===== src/rtl/fetch_stage.sv =====
// Instruction-fetch stage: owns the PC, issues one outstanding request at a
// time on the instruction bus and presents the IF/ID register to decode.
// A one-entry skid buffer absorbs decode stalls, and redirects from execute
// cancel any in-flight fetch (the stale response is waited for and dropped).
//
// Handshake: a bus request is live while ireq_valid=1 and completes in the
// cycle ireq_data_ok=1; ireq_addr never changes while a request is live.
// Decode takes out_* in any cycle with out_valid=1 && stall=0.
module fetch_stage #(
    parameter int              PC_W     = 64,
    parameter logic [PC_W-1:0] RESET_PC = 64'h0000_0000_8000_0000
) (
    input  logic            clk,
    input  logic            rst_n,
    output logic            ireq_valid,
    output logic [PC_W-1:0] ireq_addr,
    input  logic            ireq_data_ok,
    input  logic [31:0]     ireq_data,
    input  logic            stall,
    input  logic            redirect_valid,
    input  logic [PC_W-1:0] redirect_pc,
    output logic            out_valid,
    output logic [31:0]     out_inst,
    output logic [PC_W-1:0] out_pc,
    output logic [1:0]      dbg_state
);

    typedef enum logic [1:0] {
        IDLE    = 2'd0,
        FETCH   = 2'd1,
        HOLD    = 2'd2,
        DISCARD = 2'd3
    } state_t;

    state_t          r_state;
    logic [PC_W-1:0] r_req_pc;
    logic [PC_W-1:0] r_pend_pc;
    logic            r_out_valid;
    logic [31:0]     r_out_inst;
    logic [PC_W-1:0] r_out_pc;
    logic            r_skid_valid;
    logic [31:0]     r_skid_inst;
    logic [PC_W-1:0] r_skid_pc;

    logic [PC_W-1:0] w_next_pc;
    logic            w_can_load;

    // Sequential PC wraps silently; IF/ID may be overwritten when empty or consumed.
    assign w_next_pc  = r_req_pc + PC_W'(4);
    assign w_can_load = !r_out_valid || !stall;

    // Bus request is decoded from state; the address is the registered req_pc.
    assign ireq_valid = (r_state == FETCH) || (r_state == DISCARD);
    assign ireq_addr  = r_req_pc;
    assign out_valid  = r_out_valid;
    assign out_inst   = r_out_inst;
    assign out_pc     = r_out_pc;
    assign dbg_state  = r_state;

    // Fetch FSM together with the PC, IF/ID register and skid buffer.
    always_ff @(posedge clk) begin
        if (!rst_n) begin
            r_state      <= IDLE;
            r_req_pc     <= RESET_PC;
            r_pend_pc    <= '0;
            r_out_valid  <= 1'b0;
            r_out_inst   <= '0;
            r_out_pc     <= '0;
            r_skid_valid <= 1'b0;
            r_skid_inst  <= '0;
            r_skid_pc    <= '0;
        end else begin
            case (r_state)
                IDLE: begin
                    if (redirect_valid) begin
                        r_req_pc     <= redirect_pc;
                        r_out_valid  <= 1'b0;
                        r_skid_valid <= 1'b0;
                    end
                    r_state <= FETCH;
                end

                FETCH: begin
                    if (redirect_valid) begin
                        r_out_valid  <= 1'b0;
                        r_skid_valid <= 1'b0;
                        if (ireq_data_ok) begin
                            // Response completes now: drop it and restart at once.
                            r_req_pc <= redirect_pc;
                        end else begin
                            // Address must stay put until the bus answers.
                            r_pend_pc <= redirect_pc;
                            r_state   <= DISCARD;
                        end
                    end else if (ireq_data_ok) begin
                        r_req_pc <= w_next_pc;
                        if (w_can_load) begin
                            r_out_valid <= 1'b1;
                            r_out_inst  <= ireq_data;
                            r_out_pc    <= r_req_pc;
                        end else begin
                            r_skid_valid <= 1'b1;
                            r_skid_inst  <= ireq_data;
                            r_skid_pc    <= r_req_pc;
                            r_state      <= HOLD;
                        end
                    end else if (!stall) begin
                        r_out_valid <= 1'b0;
                    end
                end

                HOLD: begin
                    if (redirect_valid) begin
                        r_out_valid  <= 1'b0;
                        r_skid_valid <= 1'b0;
                        r_req_pc     <= redirect_pc;
                        r_state      <= FETCH;
                    end else if (!stall) begin
                        r_out_valid  <= 1'b1;
                        r_out_inst   <= r_skid_inst;
                        r_out_pc     <= r_skid_pc;
                        r_skid_valid <= 1'b0;
                        r_state      <= FETCH;
                    end
                end

                DISCARD: begin
                    r_out_valid  <= 1'b0;
                    r_skid_valid <= 1'b0;
                    if (ireq_data_ok) begin
                        // A redirect arriving with the response is the newest target.
                        r_req_pc <= redirect_valid ? redirect_pc : r_pend_pc;
                        r_state  <= FETCH;
                    end else if (redirect_valid) begin
                        r_pend_pc <= redirect_pc;
                    end
                end

                default: r_state <= IDLE;
            endcase
        end
    end

endmodule


===== config.mk =====
export PLATFORM = asap7
export DESIGN_NAME = fetch_stage
export DESIGN_NICKNAME = d
export VERILOG_FILES = /design/src/rtl/fetch_stage.sv
export SDC_FILE = /design/constraint.sdc
export NUM_CORES = 1
export LEC_CHECK = 0
export BUFFER_PORTS_ARGS = -buffer_cell BUFx2_ASAP7_75t_R
export CORE_MARGIN = 1
export CORE_UTILIZATION = 35
export CORNER = WC
export DETAILED_ROUTE_END_ITERATION = 12
export PLACE_DENSITY = 0.54
export SYNTH_ARGS = -nofsm -noshare
export SYNTH_HDL_FRONTEND = slang
export SYNTH_SLANG_ARGS = --single-unit

===== constraint.sdc =====
# times in ps, capacitances in fF
create_clock -name clk -period 1365 [get_ports clk]
set_clock_uncertainty 15 [all_clocks]
set_input_delay 136.5 -clock clk [delete_from_list [all_inputs] [get_ports clk]]
set_output_delay 136.5 -clock clk [all_outputs]
set_load 0.5 [all_outputs]

===== asap7_excerpts/config.mk =====
# From asap7/config.mk (excerpt)
# The design's config.mk overrides what is set with ?=.
export DONT_USE_CELLS          = *x1p*_ASAP7* *xp*_ASAP7*
export DONT_USE_CELLS          += SDF* ICG*
export IO_PLACER_H             ?= M4
export IO_PLACER_V             ?= M5
export MIN_ROUTING_LAYER       ?= M2
export MIN_CLK_ROUTING_LAYER   ?= M4
export MAX_ROUTING_LAYER       ?= M7

===== asap7_excerpts/tech.lef =====
# From asap7/lef/asap7_tech_1x_201209.lef (excerpt)
LAYER M1
  TYPE ROUTING ;
  DIRECTION VERTICAL ;
  PITCH 0.036 ;
  WIDTH 0.018 ;
END M1
LAYER M2
  TYPE ROUTING ;
  DIRECTION HORIZONTAL ;
  WIDTH 0.018 ;
  PITCH 0.045 0.036 ;
END M2
LAYER M3
  TYPE ROUTING ;
  DIRECTION VERTICAL ;
  PITCH 0.036 ;
  WIDTH 0.018 ;
END M3
LAYER M4
  TYPE ROUTING ;
  DIRECTION HORIZONTAL ;
  PITCH 0.048 ;
  WIDTH 0.024 ;
END M4
LAYER M5
  TYPE ROUTING ;
  DIRECTION VERTICAL ;
  PITCH 0.048 ;
  WIDTH 0.024 ;
END M5
LAYER M6
  TYPE ROUTING ;
  DIRECTION HORIZONTAL ;
  PITCH 0.064 ;
  WIDTH 0.032 ;
END M6
LAYER M7
  TYPE ROUTING ;
  DIRECTION VERTICAL ;
  PITCH 0.064 ;
  WIDTH 0.032 ;
  TYPE ROUTING ;
  DIRECTION VERTICAL ;
END M7
# From asap7/lef/asap7sc7p5t_28_R_1x_220121a.lef (excerpt)
SITE asap7sc7p5t
  CLASS CORE ;
  SIZE 0.054 BY 0.270 ;
END asap7sc7p5t

===== asap7_excerpts/setRC.tcl =====
# From asap7/setRC.tcl (excerpt)
# kohm/um and fF/um, for estimates until the routed wires are extracted.
set_layer_rc -layer M2 -resistance 4.62311E-02 -capacitance 1.84542E-01
set_layer_rc -layer M3 -resistance 3.63251E-02 -capacitance 1.53955E-01
set_layer_rc -layer M4 -resistance 2.03083E-02 -capacitance 1.89434E-01
set_layer_rc -layer M5 -resistance 1.93005E-02 -capacitance 1.71593E-01
set_layer_rc -layer M6 -resistance 1.18619E-02 -capacitance 1.76146E-01
set_layer_rc -layer M7 -resistance 1.25311E-02 -capacitance 1.47030E-01
set_wire_rc -signal -resistance 3.23151E-02 -capacitance 1.73323E-01
set_wire_rc -clock -resistance 5.13971E-02 -capacitance 1.44549E-01

===== asap7_excerpts/cells.lib =====
/* Excerpt of the cell library that the flow read, with its values unchanged. Cells: for some kinds
   of gate, the type with the most instances after synthesis of run 1. Some cells of the worst setup
   path after layout of run 1 are included. Some of that path's arcs have their delay table, with
   only the index points near the path's slews and loads. Where several tables fit an arc's edges,
   the slowest sets its delay; tables that set no delay on this path are left out. All files have
   the units and conditions of the first. Other cells, attributes and tables are omitted. */
/* asap7/lib/NLDM/asap7sc7p5t_AO_RVT_SS_nldm_211120.lib.gz */
library (asap7sc7p5t_AO_RVT_SS_nldm_211120) {
  delay_model : table_lookup;
  capacitive_load_unit (1,ff);
  leakage_power_unit : "1pW";
  time_unit : "1ps";
  voltage_unit : "1V";
  nom_temperature : 100;
  nom_voltage : 0.63;
  operating_conditions (PVT_0P63V_100C) {
    process : 1;
    temperature : 100;
    voltage : 0.63;
  }
  lu_table_template (delay_template_7x7_x1) {
    variable_1 : input_net_transition;
    variable_2 : total_output_net_capacitance;
  }
  cell (AO21x1_ASAP7_75t_R) {
    area : 0.08748;
    pin (Y) {
      direction : output;
      function : "(A1 * A2) + (B)";
      timing () {
        related_pin : "A2";
        timing_sense : positive_unate;
        timing_type : combinational;
        cell_rise (delay_template_7x7_x1) {
          index_1 ("80, 160, 320");
          index_2 ("0.72, 1.44, 2.88");
          values ( \
            "42.3147, 47.6701, 57.4692", \
            "53.1456, 58.6693, 68.5221", \
            "67.5889, 73.6681, 83.787" \
          );
        }
      }
    }
    pin (A1) {
      direction : input;
      capacitance : 0.514506;
    }
    pin (A2) {
      direction : input;
      capacitance : 0.528252;
    }
    pin (B) {
      direction : input;
      capacitance : 0.529141;
    }
  }
}
/* asap7/lib/NLDM/asap7sc7p5t_INVBUF_RVT_SS_nldm_220122.lib.gz */
library (asap7sc7p5t_INVBUF_RVT_SS_nldm_211120) {
  lu_table_template (delay_template_7x7_x1) {
    variable_1 : input_net_transition;
    variable_2 : total_output_net_capacitance;
  }
  cell (BUFx2_ASAP7_75t_R) {
    area : 0.0729;
    leakage_power () {
      value : 1885.9;
    }
    pin (Y) {
      direction : output;
      function : "A";
    }
    pin (A) {
      direction : input;
      capacitance : 0.5065;
    }
  }
  cell (BUFx5_ASAP7_75t_R) {
    area : 0.11664;
    pin (Y) {
      direction : output;
      function : "A";
      timing () {
        related_pin : "A";
        timing_sense : positive_unate;
        timing_type : combinational;
        cell_rise (delay_template_7x7_x1) {
          index_1 ("80, 160, 320");
          index_2 ("46.08, 92.16");
          values ( \
            "112.096, 171.504", \
            "129.812, 189.369", \
            "154.519, 213.86" \
          );
        }
      }
    }
    pin (A) {
      direction : input;
      capacitance : 0.587514;
    }
  }
  cell (INVx1_ASAP7_75t_R) {
    area : 0.04374;
    leakage_power () {
      value : 707.158;
    }
    pin (Y) {
      direction : output;
      function : "!A";
    }
    pin (A) {
      direction : input;
      capacitance : 0.578766;
    }
  }
}
/* asap7/lib/NLDM/asap7sc7p5t_OA_RVT_SS_nldm_211120.lib.gz */
library (asap7sc7p5t_OA_RVT_SS_nldm_211120) {
  lu_table_template (delay_template_7x7_x1) {
    variable_1 : input_net_transition;
    variable_2 : total_output_net_capacitance;
  }
  cell (OA211x2_ASAP7_75t_R) {
    area : 0.11664;
    leakage_power () {
      value : 2244.72;
    }
    pin (Y) {
      direction : output;
      function : "(A1 * B * C) + (A2 * B * C)";
      timing () {
        related_pin : "B";
        timing_sense : positive_unate;
        timing_type : combinational;
        when : "(A1 * !A2 * C)";
        cell_rise (delay_template_7x7_x1) {
          index_1 ("20, 40");
          index_2 ("1.44, 2.88");
          values ( \
            "42.9015, 49.4173", \
            "48.0849, 54.5806" \
          );
        }
      }
    }
    pin (A1) {
      direction : input;
      capacitance : 0.452518;
    }
    pin (A2) {
      direction : input;
      capacitance : 0.481403;
    }
    pin (B) {
      direction : input;
      capacitance : 0.364942;
    }
    pin (C) {
      direction : input;
      capacitance : 0.375156;
    }
  }
}
/* asap7/lib/NLDM/asap7sc7p5t_SEQ_RVT_SS_nldm_220123.lib */
library (asap7sc7p5t_SEQ_RVT_SS_nldm_220123) {
  lu_table_template (delay_template_7x7) {
    variable_1 : input_net_transition;
    variable_2 : total_output_net_capacitance;
  }
  cell (DFFHQNx1_ASAP7_75t_R) {
    area : 0.2916;
    leakage_power () {
      value : 3148.24;
    }
    pin (QN) {
      direction : output;
      function : "IQN";
    }
    pin (CLK) {
      direction : input;
      capacitance : 0.446638;
    }
    pin (D) {
      direction : input;
      capacitance : 0.524726;
    }
    ff (IQN,IQNN) {
      clocked_on : "CLK";
      next_state : "!D";
    }
  }
  cell (DFFHQNx3_ASAP7_75t_R) {
    area : 0.32076;
    pin (QN) {
      direction : output;
      function : "IQN";
      timing () {
        related_pin : "CLK";
        timing_sense : non_unate;
        timing_type : rising_edge;
        cell_fall (delay_template_7x7) {
          index_1 ("20, 40, 80");
          index_2 ("11.52, 23.04, 46.08, 92.16");
          values ( \
            "145.661, 172.727, 216.691, 294.949", \
            "152.595, 179.669, 223.633, 301.893", \
            "163.283, 190.325, 234.322, 312.585" \
          );
        }
      }
    }
    pin (CLK) {
      direction : input;
      capacitance : 0.447474;
    }
    pin (D) {
      direction : input;
      capacitance : 0.52504;
    }
    ff (IQN,IQNN) {
      clocked_on : "CLK";
      next_state : "!D";
    }
  }
}
/* asap7/lib/NLDM/asap7sc7p5t_SIMPLE_RVT_SS_nldm_211120.lib.gz */
library (asap7sc7p5t_SIMPLE_RVT_SS_nldm_211120) {
  lu_table_template (delay_template_7x7_x1) {
    variable_1 : input_net_transition;
    variable_2 : total_output_net_capacitance;
  }
  cell (AND2x2_ASAP7_75t_R) {
    area : 0.08748;
    pin (Y) {
      direction : output;
      function : "(A * B)";
      timing () {
        related_pin : "A";
        timing_sense : positive_unate;
        timing_type : combinational;
        cell_rise (delay_template_7x7_x1) {
          index_1 ("80, 160");
          index_2 ("23.04, 46.08, 92.16");
          values ( \
            "116.901, 190.783, 338.347", \
            "128.687, 202.33, 349.725" \
          );
        }
      }
    }
    pin (A) {
      direction : input;
      capacitance : 0.447496;
    }
    pin (B) {
      direction : input;
      capacitance : 0.490388;
    }
  }
  cell (NAND2x1_ASAP7_75t_R) {
    area : 0.08748;
    leakage_power () {
      value : 1019.9;
    }
    pin (Y) {
      direction : output;
      function : "(!A) + (!B)";
    }
    pin (A) {
      direction : input;
      capacitance : 0.924899;
    }
    pin (B) {
      direction : input;
      capacitance : 0.924444;
    }
  }
}

Yosys cells after proc, flatten, opt, wreduce, memory -nomap -nowiden
Index checks and enable logic that the tools add are counted. Widths: inputs -> output; s select.

Logic and storage cells: 84. Output and inout bits: 164. Register bits after elaboration: 323. Input port bits: 101.

Reduce and logical (&&, ||, !) cells: 14. Bitwise operators: 2. Add/subtract/negate cells: 1. Mux-type cells: 39. Equal/unequal tests: 20.

Operator list (number): $mux 64 (14); $pmux 64 s2 (2); $pmux 64 s3 (1); $mux 32 (5); $add 64x3->64 const B (1); $pmux 32 s2 (1); $ne 2x2->1 const B (10); $mux 2 (7); $ne 3x3->1 const B (4); $reduce_and 4->1 (3); $ne 4x4->1 const B (2); $pmux 2 s4 (1); $mux 1 (7); $reduce_and 6->1 (1); $reduce_and 5->1 (1); $eq 2x2->1 const B (2); $pmux 1 s4 (1); $reduce_bool 2->1 (2); $reduce_and 3->1 (1); $eq 2x1->1 const B (1); $logic_not 1->1 (2); $logic_not 2->1 (1); $logic_or 1x1->1 (2); $ne 2x1->1 const B (1); 2 further kinds (3).

Logic depth before layout (Yosys ltp)
Gate-level depths: netlist of run 1.

Word-level depth: 6. Depth in mapped cells: 10. Depth with buffers taken out: 6.

Worst setup path after synthesis of run 1
No wires, ideal clock.

Path kind: flip-flop to flip-flop. Start: register r_req_pc[5] (netlist: ireq_addr[5]). End: register r_req_pc[40] (netlist: ireq_addr[40]). Clock period less this slack: 606.2 ps. Buffers on the path: 4. Setup time: 7.9 ps. Data required time: 1342.1 ps. Slack: 758.8 ps. Cell stages (with the launch flop): 11. Arrival: 583.3 ps. Cells stage by stage: DFFHQNx1 -> OR5x1 -> BUFx3 -> OR4x1 -> BUFx6f -> OR4x1 -> BUFx6f -> OR4x1 -> AO32x1 -> OA211x2 -> BUFx6f.

Cells in the longest elaborated chain, start to end: 4.

RTL lines: from (decl) (line 36) `logic [PC_W-1:0] r_req_pc;`; from (signal assigned) (line 76) `r_req_pc <= redirect_pc;`; from (signal assigned) (line 89) `r_req_pc <= redirect_pc;`; from (signal assigned) (line 96) `r_req_pc <= w_next_pc;`; $add 64x3->64 (line 49) `assign w_next_pc = r_req_pc + PC_W'(4);`; $mux 64 (line 95) `end else if (ireq_data_ok) begin`; $mux 64 (line 84) `if (redirect_valid) begin`; $pmux 64 s3 (line 73) `case (r_state)`.

Every way passes these cells. The select of a mux whose other input is x is not followed. A chain may end at the register's enable or synchronous reset.

Worst setup path in the final report of run 1
Start: register r_state[1] (netlist: dbg_state[1]). End: register r_out_inst[11] (netlist: out_inst[11]).

Cells in the longest elaborated chain, start to end: 3. Elaborated cells between the ends (all ways): 10. Classes of those cells: 7 x eq/ne; 1 x mux; 2 x reduce/logical.

RTL lines: from (decl) (line 35) `state_t r_state;`; from (signal assigned) (line 63) `r_state <= IDLE;`; from (signal assigned) (line 80) `r_state <= FETCH;`; from (signal assigned) (line 93) `r_state <= DISCARD;`; $eq 2x1->1 or $eq 2x2->1 (tied branches) (line 73); $ne 2x2->1 (no line) or $reduce_bool 2->1 (tied branches); $reduce_and 6->1 (no line); to (signal assigned) (line 99) `r_out_inst <= ireq_data;`; to (signal assigned) (line 120) `r_out_inst <= r_skid_inst;`; to (decl) (line 39) `logic [31:0] r_out_inst;`.

Several ways; a longest one is shown, not always the timed one.

Use of the excerpt's cells after synthesis of run 1
Cells by type: BUFx2 (number 465, total area 33.898 um2); DFFHQNx1 (number 323, total area 94.187 um2); OA211x2 (number 288, total area 33.592 um2); INVx1 (number 259, total area 11.329 um2); NAND2x1 (number 215, total area 18.808 um2); AO21x1 (number 208, total area 18.196 um2); AND2x2 (number 13, total area 1.137 um2); types not in the excerpt (23) (number 476, total area 50.097 um2); all cells (number 2247, total area 261.244 um2).

Slew, load and delay along the final worst setup path of run 1
Loads are pin plus wire capacitance. Wire resistance can move a delay away from a plain table lookup.

Path kind: flip-flop to flip-flop. Clock arrival at the launching flip-flop: 131.8 ps.

Arcs: DFFHQNx3 (pins CLK -> QN, edges rise -> fall, input wire delay 0.0 ps, input transition 22.3 ps, fanout 42, load 36.21 fF, arc delay 194.1 ps); INVx4 (pins A -> Y, edges fall -> rise, input wire delay 5.3 ps, input transition 177.2 ps, fanout 31, load 26.12 fF, arc delay 101.9 ps); AND2x2 (pins A -> Y, edges rise -> rise, input wire delay 3.5 ps, input transition 139.9 ps, fanout 29, load 24.19 fF, arc delay 123.1 ps); AO32x2 (pins B2 -> Y, edges rise -> rise, input wire delay 1.5 ps, input transition 194.8 ps, fanout 27, load 23.22 fF, arc delay 149.7 ps); BUFx5 (pins A -> Y, edges rise -> rise, input wire delay 2.0 ps, input transition 189.2 ps, fanout 71, load 53.95 fF, arc delay 117.0 ps); AO21x1 (pins A2 -> Y, edges rise -> rise, input wire delay 47.7 ps, input transition 231.9 ps, fanout 1, load 0.50 fF, arc delay 57.8 ps); OA211x2 (pins B -> Y, edges rise -> rise, input wire delay 0.0 ps, input transition 21.2 ps, fanout 1, load 0.58 fF, arc delay 39.3 ps).

Arrival: 974.8 ps. Data required time: 1453.1 ps. Slack: 478.3 ps.

==> metrics, run 1 <==
status finished clean; Cell Count, Final, Fillers Out 2356; GRT overflow 0; Core Box Area 736 um2; final WL 6740 um; RSZ-0062 raised after global routing no; largest net degree at the start of global routing 111; worst setup path end out_inst[11]; H-tree depth 1; reg2reg end out_inst[11]; Layout Nets 2191; PnR worst setup slack 478 ps; CTS sink cnt 323; Post-synth ARST share 0; first-pass GRT wire length 9870 um; slowest CP cell DFFHQNx3; R2R depth 6; drt drc 0; vias post-DR 18600; DP Worst Slack 488 ps; Detail Placement HPWL 4710 um; gr usage total 0.0901; clock share of power 0.365; YS warnings 1; count leader, synth BUFx2; critical path class flop to flop; I/O Pins 265; Multi-input gate area 121 um2; Synth Flop Type DFFHQNx1; cell breakdown of the critical path INVx4 > AND2x2 > AO32x2 > BUFx5 > AO21x1 > OA211x2; Num CTS Buffers 21; Final Core Density 0.360; Setup Viol. Count Final 0; Setup Buffers After CTS 0; Critical Path Source dbg_state[1]; clock buffer depth 3; cell area power density 1920 mW/mm2; internal cell power 0.000375 W; GRT M4 Usage 0.0315; Final Max Tran Viols 0; GR Util M2 0.219; Arrival @ worst endpoint 975 ps; setup TNS 0 ps; Net Count, Synth 2348; Synth top area share 0.361; Fillers 3528; crit path max fanout 71; synthesized cell area 261 um2; actual slew at the worst max-slew pin 313 ps; FP Rows 100; final hold violation count 0; top cells by area, synth DFFHQNx1, BUFx2, OA211x2; Seq pwr share 0.485; Final min period 887 ps; CTS Hold Bufs 0; starting density of the core 0.355; GR M3 Demand/Resource 0.174; area growth from synthesis to layout 1.37%; Clock Latency Late Sink 135 ps; GRT busiest layer M2; crit share post-route 0.650; CTS tree built; mean post-synth cell area 0.116 um2; Post-CTS Resized 0; Critical Path Start Type flop; Root Buffer BUFx8; leakage 3290 nW; Via density 7.90; 1st-pass router iterations 6; clock-pin slew of the registers on the worst-case setup and hold paths 24 ps; chip height 29.3 um; number of global-route vias before repair 16300; Max-slew headroom 0.0214; Die W 29.3 um; net switching power of the design 0.000130 W; Yosys reg bits 323; Sw Ratio 0.255; Worst VDD drop 1.14 mV; post-synth cell types 30; CP Capture Type flop; register area share after synthesis 0.361; die footprint 860 um2; DR iter-0 viols 482; RD Place Congestion 0.571; Max Clk Rate 1.13 GHz; cell taking the most area after synthesis DFFHQNx1; register area 94.2 um2; antenna diode count 0; Hold WC Path Type input port to flop; max-cap viol count 0; IO Port Bufs 264; Worst Path Required 1453 ps; worst r2r src dbg_state[1]; Comb pwr share 0.149; placed insts 2318; Synth top cells by count BUFx2, DFFHQNx1, OA211x2; post-route ant nets 0; slowest stage delay, CP 194 ps; routed length per placed instance 2.86 um; Gate Count Post-Synth 2247; share of layout cells above drive strength 1 0.359; r2r setup slk 478 ps
==> layout by cell type, fill, tap and decap left out, drive strengths merged, types with 2 or more instances in the layout <==
| cell | n |
|---|---|
| AND5 | 4 |
| AO211 | 2 |
| OR3 | 67 |
| OAI22 | 15 |
| OR4 | 48 |
| OAI21 | 42 |
| NOR2 | 31 |
| INV | 262 |
| AO32 | 15 |
| AOI221 | 10 |
| AOI211 | 5 |
| AND2 | 13 |
| BUF | 324 |
| OA211 | 288 |
| NOR3 | 2 |
| AO221 | 12 |
| AOI21 | 7 |
| AND4 | 8 |
| OR5 | 10 |
| NAND2 | 215 |
| DFFHQN | 323 |
| AND3 | 76 |
| OR2 | 22 |
| AO21 | 208 |
| OA21 | 93 |
==> cell type report <==
type / instances / area share
well taps: 251 / 0.0276
clock inverters: 3 / 0.00132
multi-input cells: 1196 / 0.458
clock buffers: 35 / 0.0325
inverters: 259 / 0.0432
flip-flops and latches: 323 / 0.356
repair buffers: 289 / 0.0813
==> per-layer routing <==
metal	vias up	wire length, um
M1	7099	-
M2	10200	2820
M3	1111	3080
M4	178	650
M5	0	194
M6	0	0
M7	-	0
==> worst max-delay path: cells and delay by family, from the launching register on <==
kind	cells	cell delay, ps
simple gates	1	123
flops	1	194
buf+inv	2	219
compound gates	3	247
==> sequential cells by signal (all words and copies together), names as in the netlist <==
name and cells:
r_skid_pc 64, out_valid 1, r_pend_pc 64, dbg_state 2
ireq_addr 64, out_pc 64, r_skid_inst 32, out_inst 32
==> logic make-up (layout without fill, tap and decap cells) <==
logic type	count (synthesis)	in the layout	share of synthesized area
flops	323	323	0.361
buf+inv	728	586	0.175
simple gates	497	497	0.172
compound gates	699	699	0.292
==> metrics by stage <==
stage	instance area, um2	hold slack, ps	power [W]
after floorplan	261	86.3	0.000316
after global placement	256	89.2	0.000330
after detailed placement	256	91.1	0.000330
after CTS	265	30.9	0.000511
after global routing	265	29.7	0.000522
final	265	37.8	0.000508
==> power groups by stage <==
stage	combinational [W]	clock (W)	sequential, W
after floorplan	0.0000668	0	0.000250
after global placement	0.0000760	0	0.000254
after detailed placement	0.0000765	0	0.000254
after CTS	0.0000767	0.000188	0.000247
after global routing	0.0000803	0.000195	0.000247
final	0.0000759	0.000186	0.000247
==> worst min path at each step <==
stage	start	end	slack (ps)	cells after the start
2_1_floorplan	ireq_addr[43]	ireq_addr[43]	86	1
4_1_cts	redirect_pc[10]	r_pend_pc[10]	31	2
5_1_grt	redirect_pc[52]	r_pend_pc[52]	30	2
6_report	redirect_pc[10]	r_pend_pc[10]	38	2
3_3_place_gp	r_pend_pc[1]	ireq_addr[1]	89	2
3_5_place_dp	r_pend_pc[1]	ireq_addr[1]	91	2
(Power assumes the default switching activity.)
==> inputs of run 2 (changes only) <==
--- a/config.mk
+++ b/config.mk
@@ -5,12 +5,13 @@
 export SDC_FILE = /design/constraint.sdc
 export NUM_CORES = 1
 export LEC_CHECK = 0
+export ABC_AREA = 1
 export BUFFER_PORTS_ARGS = -buffer_cell BUFx2_ASAP7_75t_R
 export CORE_MARGIN = 1
 export CORE_UTILIZATION = 35
 export CORNER = WC
 export DETAILED_ROUTE_END_ITERATION = 12
-export PLACE_DENSITY = 0.54
+export PLACE_DENSITY = 0.53
 export SYNTH_ARGS = -nofsm -noshare
 export SYNTH_HDL_FRONTEND = slang
 export SYNTH_SLANG_ARGS = --single-unit
==> constraint.sdc (replaced) <==
# times in ps, capacitances in fF
create_clock -name clk -period 871 [get_ports clk]
set_clock_uncertainty 15 [all_clocks]
set_input_delay 87.1 -clock clk [delete_from_list [all_inputs] [get_ports clk]]
set_output_delay 87.1 -clock clk [all_outputs]
set_load 0.5 [all_outputs]
==> metrics, run 2 <==
status finished clean; post-route ant nets 0 (unchanged); cell breakdown of the critical path INVx4 > NAND2x2 > NOR2x2 > INVx2 > AND3x4 > INVx4 > BUFx3 > NAND2x1 > OA211x2; Max Clk Rate 1.39 GHz (+23%); share of layout cells above drive strength 1 0.319 (-0.0400); FP Rows 106 (+6.0%); number of global-route vias before repair 18600 (+14%); final WL 7530 um (+12%); crit path max fanout 60 (-15%); 1st-pass router iterations 4 (-2); Synth top area share 0.321 (-0.0393); Worst VDD drop 1.18 mV (+3.6%); Setup Buffers After CTS 0 (unchanged); Buf/Inv on CP 4 (+2); most common cell after layout, fill and taps aside NAND2x1; Detail Placement HPWL 5480 um (+16%); Arrival @ worst endpoint 825 ps (-150 ps); H-tree depth 1 (unchanged); DP Worst Slack 176 ps (-313 ps); Yosys reg bits 323 (unchanged); post-synth cell types 31 (+3.3%); register area share after synthesis 0.321 (-0.0393); Die W 30.9 um (+5.5%); top cells by area, synth DFFHQNx1, NAND2x1, OA211x2; Num CTS Buffers 21 (unchanged); Via density 7.56 (-4.3%); cell depth of the worst setup path 9 (+3); Worst Path Required 977 ps (-477 ps); gr usage total 0.0912 (+0.00112); YS warnings 1 (unchanged); crit share post-route 0.826 (+0.176); Final min period 719 ps (-167 ps); Hold WC Path Type input port to flop; largest net degree at the start of global routing 92 (-17%); actual slew at the worst max-slew pin 290 ps (-23.0 ps); R2R depth 9 (+3); Tot Pwr 0.000903 W (+78%); CTS tree built; RD Place Congestion 0.587 (+2.8%); mean post-synth cell area 0.117 um2 (+0.40%); antenna diode count 0 (unchanged); register area 94.2 um2 (about the same); I/O Pins 265 (unchanged); count leader, synth NAND2x1; PnR worst setup slack 152 ps (-327 ps); slowest stage delay, CP 157 ps (-37 ps); critical path class flop to flop; CTS Hold Bufs 36 (+36); drt drc 0 (unchanged); Post-CTS Resized 0 (unchanged); starting density of the core 0.355 (about the same); CTS sink cnt 323 (unchanged); DR iter-0 viols 400 (-17%); Crit path top cell by count INVx4; Critical Path Start Type flop; max-cap viol count 0 (unchanged); vias post-DR 20900 (+12%); Clock Latency Late Sink 132 ps (-3 ps); IO Port Bufs 264 (unchanged); Synth top cells by count NAND2x1, DFFHQNx1, AO21x1; Synth Flop Type DFFHQNx1; Gate Count Post-Synth 2512 (+12%); Net Count, Synth 2613 (+11%); Final Max Tran Viols 0 (unchanged); GRT overflow 0 (unchanged); Fillers 4112 (+17%); Root Buffer BUFx8; Core Box Area 827 um2 (+12%); Post-synth ARST share 0 (unchanged); Layout Nets 2589 (+18%); clock-pin slew of the registers on the worst-case setup and hold paths 24 ps (about the same); setup TNS 0 ps (unchanged); first-pass GRT wire length 11100 um (+13%); most frequent cells in the layout NAND2x1, DFFHQNx1, BUFx2, AO21x1, INVx1; die footprint 958 um2 (+11%); Setup Viol. Count Final 0 (unchanged); chip height 30.9 um (+5.5%); final hold violation count 0 (unchanged); CP Capture Type flop; leakage 3520 nW (+7.0%); slowest CP cell DFFHQNx3; Hold Crit Depth 3 (+1); area growth from synthesis to layout 3.33%; clock buffer depth 3 (unchanged); Multi-input gate area 155 um2 (+28%); routed length per placed instance 2.72 um (-4.9%); crit-path leading delay family buffers and inverters; RSZ-0062 raised after global routing no; synthesized cell area 293 um2 (+12%); cell taking the most area after synthesis DFFHQNx1; Max-slew headroom 0.0932 (+0.0718); cell area power density 2980 mW/mm2 (+55%)
run 2: path summary, 6_finish.rpt:
kind	startpoint	slack (ps)	endpoint
setup / recovery	dbg_state[0]	152	r_pend_pc[45]
hold / removal	redirect_pc[25]	9	ireq_addr[25]
setup reg to reg	dbg_state[0]	152	r_pend_pc[45]
hold reg to reg	r_skid_pc[39]	62	r_skid_pc[39]
run 2: tightest hold or removal path, cell delays in order:
cell and delay [ps]:
BUFx2 27, AOI211x1 38, AOI21x1 21
run 2: cells by family (layout without fill, tap and decap cells):
| logic type | after synthesis | count (layout) | synth area share |
|---|---|---|---|
| AO/OA/AOI/OAI | 893 | 893 | 0.326 |
| XOR/XNOR | 2 | 2 | 0.00109 |
| buffers and inverters | 643 | 632 | 0.150 |
| flip-flops | 323 | 323 | 0.321 |
| AND/OR/NAND/NOR | 651 | 651 | 0.202 |
run 2: metal layers:
| metal | wire [um] | global-route usage | up-vias | share of wire |
|---|---|---|---|---|
| M6 | 0 | 0 | 0 | 0 |
| M2 | 3260 | 0.228 | 11600 | 0.43 |
| M7 | 0 | 0 | - | 0 |
| M3 | 3390 | 0.174 | 1061 | 0.45 |
| M4 | 641 | 0.0255 | 204 | 0.085 |
| M1 | - | - | 8075 | - |
| M5 | 240 | 0.0176 | 0 | 0.032 |
run 2: cell type report:
| class | count | share of cell area |
|---|---|---|
| timing repair buffer | 328 | 0.0815 |
| clock buffer | 32 | 0.0285 |
| inverter | 268 | 0.0401 |
| clock inverter | 4 | 0.00188 |
| sequential | 323 | 0.311 |
| tap | 266 | 0.0256 |
| multi-input combinational | 1546 | 0.512 |
run 2: through the flow:
stage	hold WS (ps)	utilization	cell area [um2]	cells
6_report	8.86	0.366	303	2767
3_3_place_gp	62.0	0.352	291	2695
2_1_floorplan	60.1	-	293	2512
4_1_cts	1.45	0.366	303	2767
5_1_grt	1.26	0.366	303	2767
3_5_place_dp	62.6	0.352	291	2695
run 2: power by group:
| group | internal (W) | switching (W) |
|---|---|---|
| Clock | 0.000166 | 0.000129 |
| Combinational | 0.0000954 | 0.000104 |
| Sequential | 0.000380 | 0.0000246 |
| Total | 0.000641 | 0.000258 |
==> inputs of run 3 (changes only) <==
--- a/config.mk
+++ b/config.mk
@@ -11,7 +11,7 @@
 export CORE_UTILIZATION = 35
 export CORNER = WC
 export DETAILED_ROUTE_END_ITERATION = 12
-export PLACE_DENSITY = 0.53
+export PLACE_DENSITY = 0.55
 export SYNTH_ARGS = -nofsm -noshare
 export SYNTH_HDL_FRONTEND = slang
 export SYNTH_SLANG_ARGS = --single-unit
==> constraint.sdc (replaced) <==
# times in ps, capacitances in fF
create_clock -name clk -period 580 [get_ports clk]
set_clock_uncertainty 15 [all_clocks]
set_input_delay 58 -clock clk [delete_from_list [all_inputs] [get_ports clk]]
set_output_delay 58 -clock clk [all_outputs]
set_load 0.5 [all_outputs]
==> metrics, run 3 (synthesis gave the netlist of run 2 again) <==
antenna diode count 0 (unchanged); H-tree depth 1 (unchanged); crit share post-route 0.968; cell breakdown of the critical path BUFx2 > INVx3 > BUFx5 > BUFx3; Comb pwr share 0.239 (+0.016); final hold violation count 0 (unchanged); clock share of power 0.311 (-0.016); Layout Nets 2727 (+5.3%); FP Rows 106 (unchanged); IO Port Bufs 264 (unchanged); leakage 3670 nW (+4.2%); slowest stage delay, CP 93 ps (-64 ps); area growth from synthesis to layout 6.72%; routed length per placed instance 2.63 um (-3.3%); setup TNS 0 ps (unchanged); Max Clk Rate 1.78 GHz; wire length on M2 3250 um (-0.49%); status finished clean; Worst Path Required 507 ps (-470 ps); first-pass GRT wire length 11400 um (+2.3%); vias post-DR 21600 (+3.0%); Sw Ratio 0.292 (+0.00632); clock-pin slew of the registers on the worst-case setup and hold paths 24 ps (about the same); Max-slew headroom 0.203 (+0.110); Final Max Tran Viols 0 (unchanged); Final min period 562 ps; Arrival @ worst endpoint 489 ps (-336 ps); Routed M3 length 3460 um (+2.2%); GRT overflow 0 (unchanged); post-route ant nets 0 (unchanged); Detail Placement HPWL 5690 um (+3.9%); critical path class flop to primary output; Clock Latency Late Sink 134 ps (+2 ps); share of layout cells above drive strength 1 0.355 (+0.0359); largest net degree at the start of global routing 73 (-21%); RSZ-0062 raised after global routing no; net switching power of the design 0.000392 W (+52%); internal cell power 0.000947 W (+48%); most common cell after layout, fill and taps aside BUFx2; Final Core Density 0.378 (+0.0120); Fillers 4115 (+0.073%); Core Box Area 827 um2 (unchanged); gr usage total 0.0928 (+0.00163); Worst VDD drop 2.07 mV (+75%); starting density of the core 0.355 (unchanged); I/O Pins 265 (unchanged); Critical Path Start Type flop; number of global-route vias before repair 19600 (+5.0%); Hold WC Path Type input port to flop; chip height 30.9 um (unchanged); max-cap viol count 0 (unchanged); 1st-pass router iterations 4 (unchanged); die footprint 958 um2 (unchanged); Root Buffer BUFx8; Setup Viol. Count Final 0 (unchanged); CP Capture Type primary output; actual slew at the worst max-slew pin 255 ps (-35.2 ps); drt drc 0 (unchanged); Tot Pwr 0.00134 W (+49%); DR iter-0 viols 425 (+6.3%); Via density 7.42 (-1.9%); crit path max fanout 65 (+8.3%); CTS tree built; slowest CP cell DFFHQNx1; Die W 30.9 um (unchanged); cell area power density 4290 mW/mm2 (+44%); clock buffer depth 3 (unchanged); M4 WL 723 um (+13%); Num CTS Buffers 21 (unchanged); most frequent cells in the layout BUFx2, NAND2x1, DFFHQNx1, AO21x1, INVx1; final WL 7650 um (+1.5%); CTS sink cnt 323 (unchanged); Seq pwr share 0.450 (about the same); RD Place Congestion 0.596 (+1.6%)
run 3: changes by cell type in the layout (fill, tap and decap cells not counted), sizes merged:
cell	previous run	this run
INV	271	273
CKINVDC	1	0
BUF	360	498
run 3: final timing paths:
check / from / end / slack (ps) / cells past startpoint
min reg2reg: r_skid_pc[9] / r_skid_pc[9] / 62 / 1
max: dbg_state[1] / dbg_state[1] / 18 / 4
max reg2reg: dbg_state[1] / ireq_addr[31] / 32 / 8
min: redirect_pc[22] / ireq_addr[22] / 6 / 5
run 3: timing repair:
item,4_1_cts,5_1_grt
hold buffers,138,0
setup buffers,0,0
hold endpoints to repair,161,0
resized for setup,0,1
endpoints found under the setup margin,0,1
run 3: stage by stage:
| step | hold WS [ps] | worst slack, ps | instances | instance area (um2) |
|---|---|---|---|---|
| 4_1_cts | 0.175 | 32.7 | 2906 | 313 |
| 3_3_place_gp | 61.8 | 61.3 | 2731 | 294 |
| 2_1_floorplan | 52.5 | 123 | 2512 | 293 |
| 6_report | 5.79 | 18.3 | 2906 | 313 |
| 5_1_grt | 1.11 | 0.767 | 2906 | 313 |
| 3_5_place_dp | 62.4 | 57.5 | 2731 | 294 |
run 3: power groups by stage:
stage | registers [W] | clock network (W) | logic, W
2_1_floorplan | 0.000610 | 0 | 0.000276
3_3_place_gp | 0.000619 | 0 | 0.000308
3_5_place_dp | 0.000620 | 0 | 0.000310
4_1_cts | 0.000603 | 0.000424 | 0.000324
5_1_grt | 0.000605 | 0.000440 | 0.000340
6_report | 0.000603 | 0.000418 | 0.000321
run 3: routing by layer:
metal | GRT usage | vias up | part of all wire
M4 | 0.0283 | 200 | 0.095
M7 | 0 | - | 0
M5 | 0.0167 | 0 | 0.028
M3 | 0.178 | 1151 | 0.45
M6 | 0 | 0 | 0
M1 | - | 8352 | -
M2 | 0.231 | 11900 | 0.42
run 3: critical path, delay by kind of cell, from the launching register on:
family / cells / cell delay [ps]
buf+inv: 4 / 201
flops: 1 / 93
run 3: area by class of cell:
type / count / area, um2 / share of cell area
clock buffer: 32 / 7.86 / 0.0251
clock inverter: 5 / 0.525 / 0.00168
inverter: 268 / 12.2 / 0.0389
multi-input combinational: 1546 / 155 / 0.495
sequential: 323 / 94.2 / 0.301
tap: 266 / 7.76 / 0.0248
timing repair buffer: 466 / 35.4 / 0.113
